**src/rtl/tile_map_renderer_if.sv**
```systemverilog
// Tile write port between game logic (master) and tile_map_renderer (slave).
interface tile_map_renderer_if;
  logic       wr_valid;
  logic       wr_ready;
  logic [4:0] wr_x;
  logic [3:0] wr_y;
  logic [3:0] wr_tile;
  logic       wr_err;

  modport master (output wr_valid, wr_x, wr_y, wr_tile, input wr_ready, wr_err);
  modport slave  (input wr_valid, wr_x, wr_y, wr_tile, output wr_ready, wr_err);
endinterface

```
**src/rtl/tile_map_renderer.sv**
```systemverilog
// 20x15 tile map + 16-entry palette turning the VGA h_cnt/v_cnt stream into 12-bit RGB, 3-cycle latency.
// Optional white tile-border overlay when GRID_OVERLAY_EN is defined.
//
//   state | meaning
//   CLEAR | sweeping FILL_TILE into addresses 0..COLS*ROWS-1, write port stalled
//   IDLE  | map stable, write port open
module tile_map_renderer #(
  parameter logic [3:0] FILL_TILE = 4'd1,
  parameter int         COLS      = 20,
  parameter int         ROWS      = 15
) (
  input  logic                 pclk,
  input  logic                 rst,
  input  logic [9:0]           h_cnt,
  input  logic [9:0]           v_cnt,
  input  logic                 valid,
  input  logic                 hsync_i,
  input  logic                 vsync_i,
  tile_map_renderer_if.slave   wr,
  input  logic                 clr,
  output logic                 busy,
  input  logic                 pal_we,
  input  logic [3:0]           pal_idx,
  input  logic [11:0]          pal_rgb,
  output logic [11:0]          rgb,
  output logic                 hsync_o,
  output logic                 vsync_o
);

  localparam int         CELLS = COLS * ROWS;
  localparam logic [8:0] LAST  = 9'(CELLS - 1);

  typedef enum logic {CLEAR, IDLE} state_t;

  state_t      state;
  logic [8:0]  clr_addr;
  logic [3:0]  tile_ram [CELLS];
  logic [11:0] pal [16];

  logic        wr_acc, wr_in_range;
  logic [8:0]  wr_addr, pix_addr;
  logic        ram_we;
  logic [8:0]  ram_addr;
  logic [3:0]  ram_din;

  logic [8:0]  s1_addr;
  logic        s1_ok, s2_ok;
  logic [1:0]  s1_sync, s2_sync;
  logic [3:0]  s2_tile;
  logic [11:0] px_col;

  assign wr_acc      = wr.wr_valid && wr.wr_ready;
  assign wr_in_range = (wr.wr_x < 5'(COLS)) && (wr.wr_y < 4'(ROWS));

  // Row stride of 20 done as (y<<4)+(y<<2) to keep the adder tiny.
  assign wr_addr  = ({5'd0, wr.wr_y} << 4) + ({5'd0, wr.wr_y} << 2) + {4'd0, wr.wr_x};
  assign pix_addr = ({5'd0, v_cnt[8:5]} << 4) + ({5'd0, v_cnt[8:5]} << 2) + {4'd0, h_cnt[9:5]};

  always_comb begin
    ram_we   = 1'b0;
    ram_addr = wr_addr;
    ram_din  = wr.wr_tile;
    if (!rst) begin
      if (state == CLEAR) begin
        ram_we   = 1'b1;
        ram_addr = clr_addr;
        ram_din  = FILL_TILE;
      end else if (wr_acc && wr_in_range) begin
        ram_we = 1'b1;
      end
    end
  end

  always_ff @(posedge pclk) begin
    if (ram_we) tile_ram[ram_addr] <= ram_din;
  end

  always_ff @(posedge pclk) begin
    if (rst) begin
      state       <= CLEAR;
      clr_addr    <= 9'd0;
      busy        <= 1'b1;
      wr.wr_ready <= 1'b0;
      wr.wr_err   <= 1'b0;
    end else begin
      if (wr_acc && !wr_in_range) wr.wr_err <= 1'b1;
      case (state)
        CLEAR: begin
          if (clr) begin
            clr_addr <= 9'd0;
          end else if (clr_addr == LAST) begin
            state       <= IDLE;
            busy        <= 1'b0;
            wr.wr_ready <= 1'b1;
          end else begin
            clr_addr <= clr_addr + 9'd1;
          end
        end
        IDLE: begin
          // A write accepted alongside clr still lands; the sweep then overwrites it.
          if (clr) begin
            state       <= CLEAR;
            clr_addr    <= 9'd0;
            busy        <= 1'b1;
            wr.wr_ready <= 1'b0;
          end
        end
        default: state <= CLEAR;
      endcase
    end
  end

  always_ff @(posedge pclk) begin
    if (rst) begin
      for (int k = 0; k < 16; k++) pal[k] <= {3{4'(k)}};
    end else if (pal_we) begin
      pal[pal_idx] <= pal_rgb;
    end
  end

`ifdef GRID_OVERLAY_EN
  logic s1_grid, s2_grid;

  always_ff @(posedge pclk) begin
    if (rst) begin
      s1_grid <= 1'b0;
      s2_grid <= 1'b0;
    end else begin
      s1_grid <= (h_cnt[4:0] == 5'd0) || (v_cnt[4:0] == 5'd0);
      s2_grid <= s1_grid;
    end
  end

  assign px_col = s2_grid ? 12'hFFF : pal[s2_tile];
`else
  assign px_col = pal[s2_tile];
`endif

  always_ff @(posedge pclk) begin
    if (rst) begin
      s1_addr <= 9'd0;
      s1_ok   <= 1'b0;
      s1_sync <= 2'b00;
      s2_ok   <= 1'b0;
      s2_tile <= 4'd0;
      s2_sync <= 2'b00;
      rgb     <= 12'h000;
      hsync_o <= 1'b0;
      vsync_o <= 1'b0;
    end else begin
      s1_addr <= pix_addr;
      s1_ok   <= valid && (h_cnt < 10'(COLS * 32)) && (v_cnt < 10'(ROWS * 32));
      s1_sync <= {hsync_i, vsync_i};
      s2_ok   <= s1_ok;
      // Only in-range addresses index the RAM; off-screen pixels are blanked anyway.
      if (s1_ok) s2_tile <= tile_ram[s1_addr];
      s2_sync <= s1_sync;
      rgb     <= s2_ok ? px_col : 12'h000;
      hsync_o <= s2_sync[1];
      vsync_o <= s2_sync[0];
    end
  end

endmodule

```
**src/flat_wrapper.sv**
```systemverilog
// flat-port wrapper written by rule: the top's interface ports become plain ports
module tile_map_renderer_flat 
#(
  parameter logic [3:0] FILL_TILE = 4'd1,
  parameter int         COLS      = 20,
  parameter int         ROWS      = 15
)
  (pclk, rst, h_cnt, v_cnt, valid, hsync_i, vsync_i, clr, busy, pal_we, pal_idx, pal_rgb, rgb, hsync_o, vsync_o, wr_wr_valid, wr_wr_x, wr_wr_y, wr_wr_tile, wr_wr_ready, wr_wr_err);
  tile_map_renderer_if wr_i ();
  input  logic pclk;
  input  logic rst;
  input  logic [9:0] h_cnt;
  input  logic [9:0] v_cnt;
  input  logic valid;
  input  logic hsync_i;
  input  logic vsync_i;
  input  logic clr;
  output logic busy;
  input  logic pal_we;
  input  logic [3:0] pal_idx;
  input  logic [11:0] pal_rgb;
  output logic [11:0] rgb;
  output logic hsync_o;
  output logic vsync_o;
  input wire logic [$bits(wr_i.wr_valid)-1:0] wr_wr_valid;
  input wire logic [$bits(wr_i.wr_x)-1:0] wr_wr_x;
  input wire logic [$bits(wr_i.wr_y)-1:0] wr_wr_y;
  input wire logic [$bits(wr_i.wr_tile)-1:0] wr_wr_tile;
  output wire logic [$bits(wr_i.wr_ready)-1:0] wr_wr_ready;
  output wire logic [$bits(wr_i.wr_err)-1:0] wr_wr_err;
  assign wr_i.wr_valid = wr_wr_valid;
  assign wr_i.wr_x = wr_wr_x;
  assign wr_i.wr_y = wr_wr_y;
  assign wr_i.wr_tile = wr_wr_tile;
  assign wr_wr_ready = wr_i.wr_ready;
  assign wr_wr_err = wr_i.wr_err;
  tile_map_renderer #(.FILL_TILE(FILL_TILE), .COLS(COLS), .ROWS(ROWS)) u_core (.pclk(pclk), .rst(rst), .h_cnt(h_cnt), .v_cnt(v_cnt), .valid(valid), .hsync_i(hsync_i), .vsync_i(vsync_i), .wr(wr_i), .clr(clr), .busy(busy), .pal_we(pal_we), .pal_idx(pal_idx), .pal_rgb(pal_rgb), .rgb(rgb), .hsync_o(hsync_o), .vsync_o(vsync_o));
endmodule
```
**config.mk**
```make
export PLATFORM = ihp-sg13g2
export DESIGN_NAME = tile_map_renderer_flat
export DESIGN_NICKNAME = d
export VERILOG_FILES = /design/src/rtl/tile_map_renderer_if.sv /design/src/rtl/tile_map_renderer.sv /design/src/flat_wrapper.sv
export SDC_FILE = /design/constraint.sdc
export NUM_CORES = 2
export LEC_CHECK = 0
export BUFFER_PORTS_ARGS = -buffer_cell sg13g2_buf_2
export CORE_UTILIZATION = 56
export DETAILED_ROUTE_END_ITERATION = 16
export PLACE_DENSITY = 0.83
export SETUP_SLACK_MARGIN = 0.4
export SYNTH_ARGS = -nofsm -noshare
export SYNTH_HDL_FRONTEND = slang
export SYNTH_SLANG_ARGS = --single-unit
export TNS_END_PERCENT = 20
```
**constraint.sdc**
```tcl
create_clock -name pclk -period 1.8 [get_ports pclk]
set_input_delay 0.18 -clock pclk [delete_from_list [all_inputs] [get_ports pclk]]
set_output_delay 0.18 -clock pclk [all_outputs]
set_load 0.01 [all_outputs]
```
==> run_results.csv <==
group,metric,value,unit
routing,wl_metal3,120.8,mm
sta,setup_violations,1187,
place,dp.cells,7098,
pwr,p_total,80.93,mW
sta,tns,-142.07,ns
critical_path,start_kind,"register",
routing,drtPass1Iterations,5,
routing,ant_nets,0,
routing,metal4_length,22.42,mm
clock_tree,clk_path_buf_depth,4,
critical_path,cp_num_buf_inv,7,
routing,drc,0,
floorplan,coreArea,225400,sq um
critical_path,arrival,2.36,ns
synth,avgSynthCellArea,24.98,sq um
sta,slew_viol_final,0,
cells_and_area,layout_commonest_cell,"tiehi",
grt,grt_pass1_wl,416.0,mm
sta,finalWorstSetupSlack,-0.2625,ns
synth,synth_seq_area_share,0.5514,
routing,viasPerCell,6.740,
grt,gr-total-overflow,0,
sta,period_needed,2.062,ns
routing,routed_wl,301.7,mm
floorplan,nWellTaps,0,
clock_tree,cts.sinks,1438,
routing,drtIter0Drc,3856,
critical_path,slowest_delay,0.25,ns
place,place.gp.congestion,0.4912,
cells_and_area,diodes,0,
cells_and_area,drive_above_1_share,0.1754,
run_status,status,"finished, violations left",
cells_and_area,mostFrequentLayoutCells,"tiehi (1438), dfrbpq_1 (1435), mux2_1 (1232)",
critical_path,cp_top_family,"simple AND/OR/NAND/NOR gates",
critical_path,required,2.10,ns
critical_path,crit_path_max_fanout,8,
critical_path,critical_path.slowest_cell,"nor3_2",
floorplan,ios,74,
flow_run,maxCapViolations,0,
place,dp_hpwl,200.1,mm
cells_and_area,area_growth,26.90,%
sta,fin_crit_sh,1.146,
pwr,pwr_density_cell,499.2,nW/um^2
routing,wl_metal2,158.0,mm
grt,grt_pass1_vias,50880,
clock_tree,cts_inserted_buffers,229,
floorplan,row_count,125,
synth,yosys.cell_types.count,37,
clock_tree,cts_tree,"built",
critical_path,reg2reg_slack,-0.26,ns
run_status,violations,"max-fanout violations, negative setup slack",
pwr,p_leak,5485,nW
clock_tree,clk_latency,0.44,ns
floorplan,die_w,512.7,um
grt,antenna_found_initial,2,
place,place_ws,-0.6757,ns
clock_tree,cts-htree-levels,5,
critical_path,end_kind,"register",
min_path,hp-class,"in -> reg",
grt,grt_usage,0.1361,
critical_path,crit_path_cell_trace,"or2_1, buf_2, buf_8, buf_16, buf_1, nor3_1, nor2_2, buf_16, buf_4, buf_4, nor3_2, mux2_1",
synth,yosysWarnings,1,
grt,grt_max_degree,17,
clock_tree,cts.clk_slew.worst_paths,0.03,ns
cells_and_area,nets,7582,
routing,vias,50790,
sta,worst_pin_slew,0.4567,ns
clock_tree,clockRootBuffer,"buf_16",
sta,rsz0062_at_grt,"true",
sta,finalHoldViolCount,0,
synth,syn_inst,5115,
floorplan,fp.dieArea,262800,sq um
place,port_buffers,63,
sta,relSlewSlack,0.8179,
cells_and_area,fillCellCount,8057,
synth,syn-cell-area,127800,sq um
pwr,peakVddDrop,19.02,mV
critical_path,path_class,"reg -> reg",
sta,drv_fanout,1,
floorplan,die_h,512.7,um
synth,ys_seq_elements,1438,
sta,finalClockSkew,0.01522,ns
sta,holdWs,0.1753,ns
sta,max_freq,0.4849,GHz
cells_and_area,fin_cells,7536,
routing,routedWlPerCell,40.04,um
floorplan,initial_utilization,0.5667,
==> what timing repair did <==
item,CTS,global route
hold buffers,31,0
setup buffers,109,56
pin swaps,98,100
hold endpoints to repair,113,0
setup endpoints to repair,1204,1236
resized for setup,175,118
==> worst paths after layout <==
path	startpoint	to	depth (start not counted)
max	u_core.state$_SDFF_PP0_	u_core.tile_ram[4][0]$_DFFE_PP_	12
min	pal_idx[3]	u_core.pal[1][9]$_SDFFCE_PN0P_	5
max reg2reg	u_core.state$_SDFF_PP0_	u_core.tile_ram[4][0]$_DFFE_PP_	12
min reg2reg	u_core.s2_sync[0]$_SDFF_PP0_	u_core.vsync_o$_SDFF_PP0_	1
==> stage by stage <==
stage	area, sq um	util
global route	162100	0.7192
detailed placement	146200	0.6484
floorplan	138200	-
global placement	146200	0.6484
CTS	160500	0.7119
finish	162100	0.7192
==> report_power, final <==
part	internal (mW)	switching (mW)
Combinational	3.34	3.09
Sequential	44.4	0.460
Clock	19.5	10.1
==> logic make-up after synthesis <==
family | synth area share
AOI/OAI and AO/OA | 0.03033
xor gates and xnor gates | 0.002613
buffers and inverters | 0.05050
DFF | 0.5514
muxes | 0.2896
other | 0.00005681
and+or+nand+nor | 0.07551
==> layout make-up <==
type	instances	area [sq um]	area share
inverter	40	223.2	0.001377
multi-input combinational	3019	51080	0.3151
clock buffer	241	10930	0.06743
tie	1438	10440	0.06437
sequential	1438	70450	0.4345
clock inverter	1	7.258	0.00004476
timing repair buffer	1359	19000	0.1172
==> tightest hold or removal path, delay by kind of cell <==
kind,cells,cell delay [ns]
buffers and inverters,2,0.22
and+or+nand+nor,2,0.13
AOI/OAI and AO/OA,1,0.04
==> flip-flops by register name, indices dropped and copies added (netlist names) <==
register            cells
u_core.busy             1
u_core.clr_addr         9
u_core.hsync_o          1
u_core.pal            192
u_core.rgb             12
u_core.s1_addr          9
u_core.s1_ok            1
u_core.s1_sync          2
u_core.s2_ok            1
u_core.s2_sync          2
u_core.s2_tile          4
u_core.state            1
u_core.tile_ram      1200
u_core.vsync_o          1
u_core.wr.wr_err        1
u_core.wr.wr_ready      1
==> layer usage <==
metal	GRT usage	up-vias	part of all wire
Metal1	-	23530	-
Metal2	0.3448	24690	0.52
Metal3	0.2028	2527	0.40
Metal4	0.009973	45	0.074
Metal5	0.0005389	-	0.0016
==> cell usage after synthesis (all sizes together) <==
cell	number	share of area
nor3	269	0.027
nand3b	5	0.00050
or3	16	0.0016
and3	7	0.00070
and4	1	0.00011
or4	2	0.00023
buf	617	0.049
mux2	1235	0.18
mux4	383	0.11
dfrbpq	1438	0.55
a221oi	19	0.0022
o21ai	178	0.013
and2	15	0.0011
nand3	76	0.0054
xor2	9	0.0010
or2	26	0.0018
nand4	12	0.0010
a21o	4	0.00040
tiehi	1	0.000057
nor2	142	0.0093
xnor2	14	0.0016
nand2	272	0.016
nand2b	65	0.0046
a21oi	151	0.011
nor2b	46	0.0033
inv	40	0.0017
a22oi	50	0.0042
nor4	22	0.0027
(Power assumes the default switching activity.)
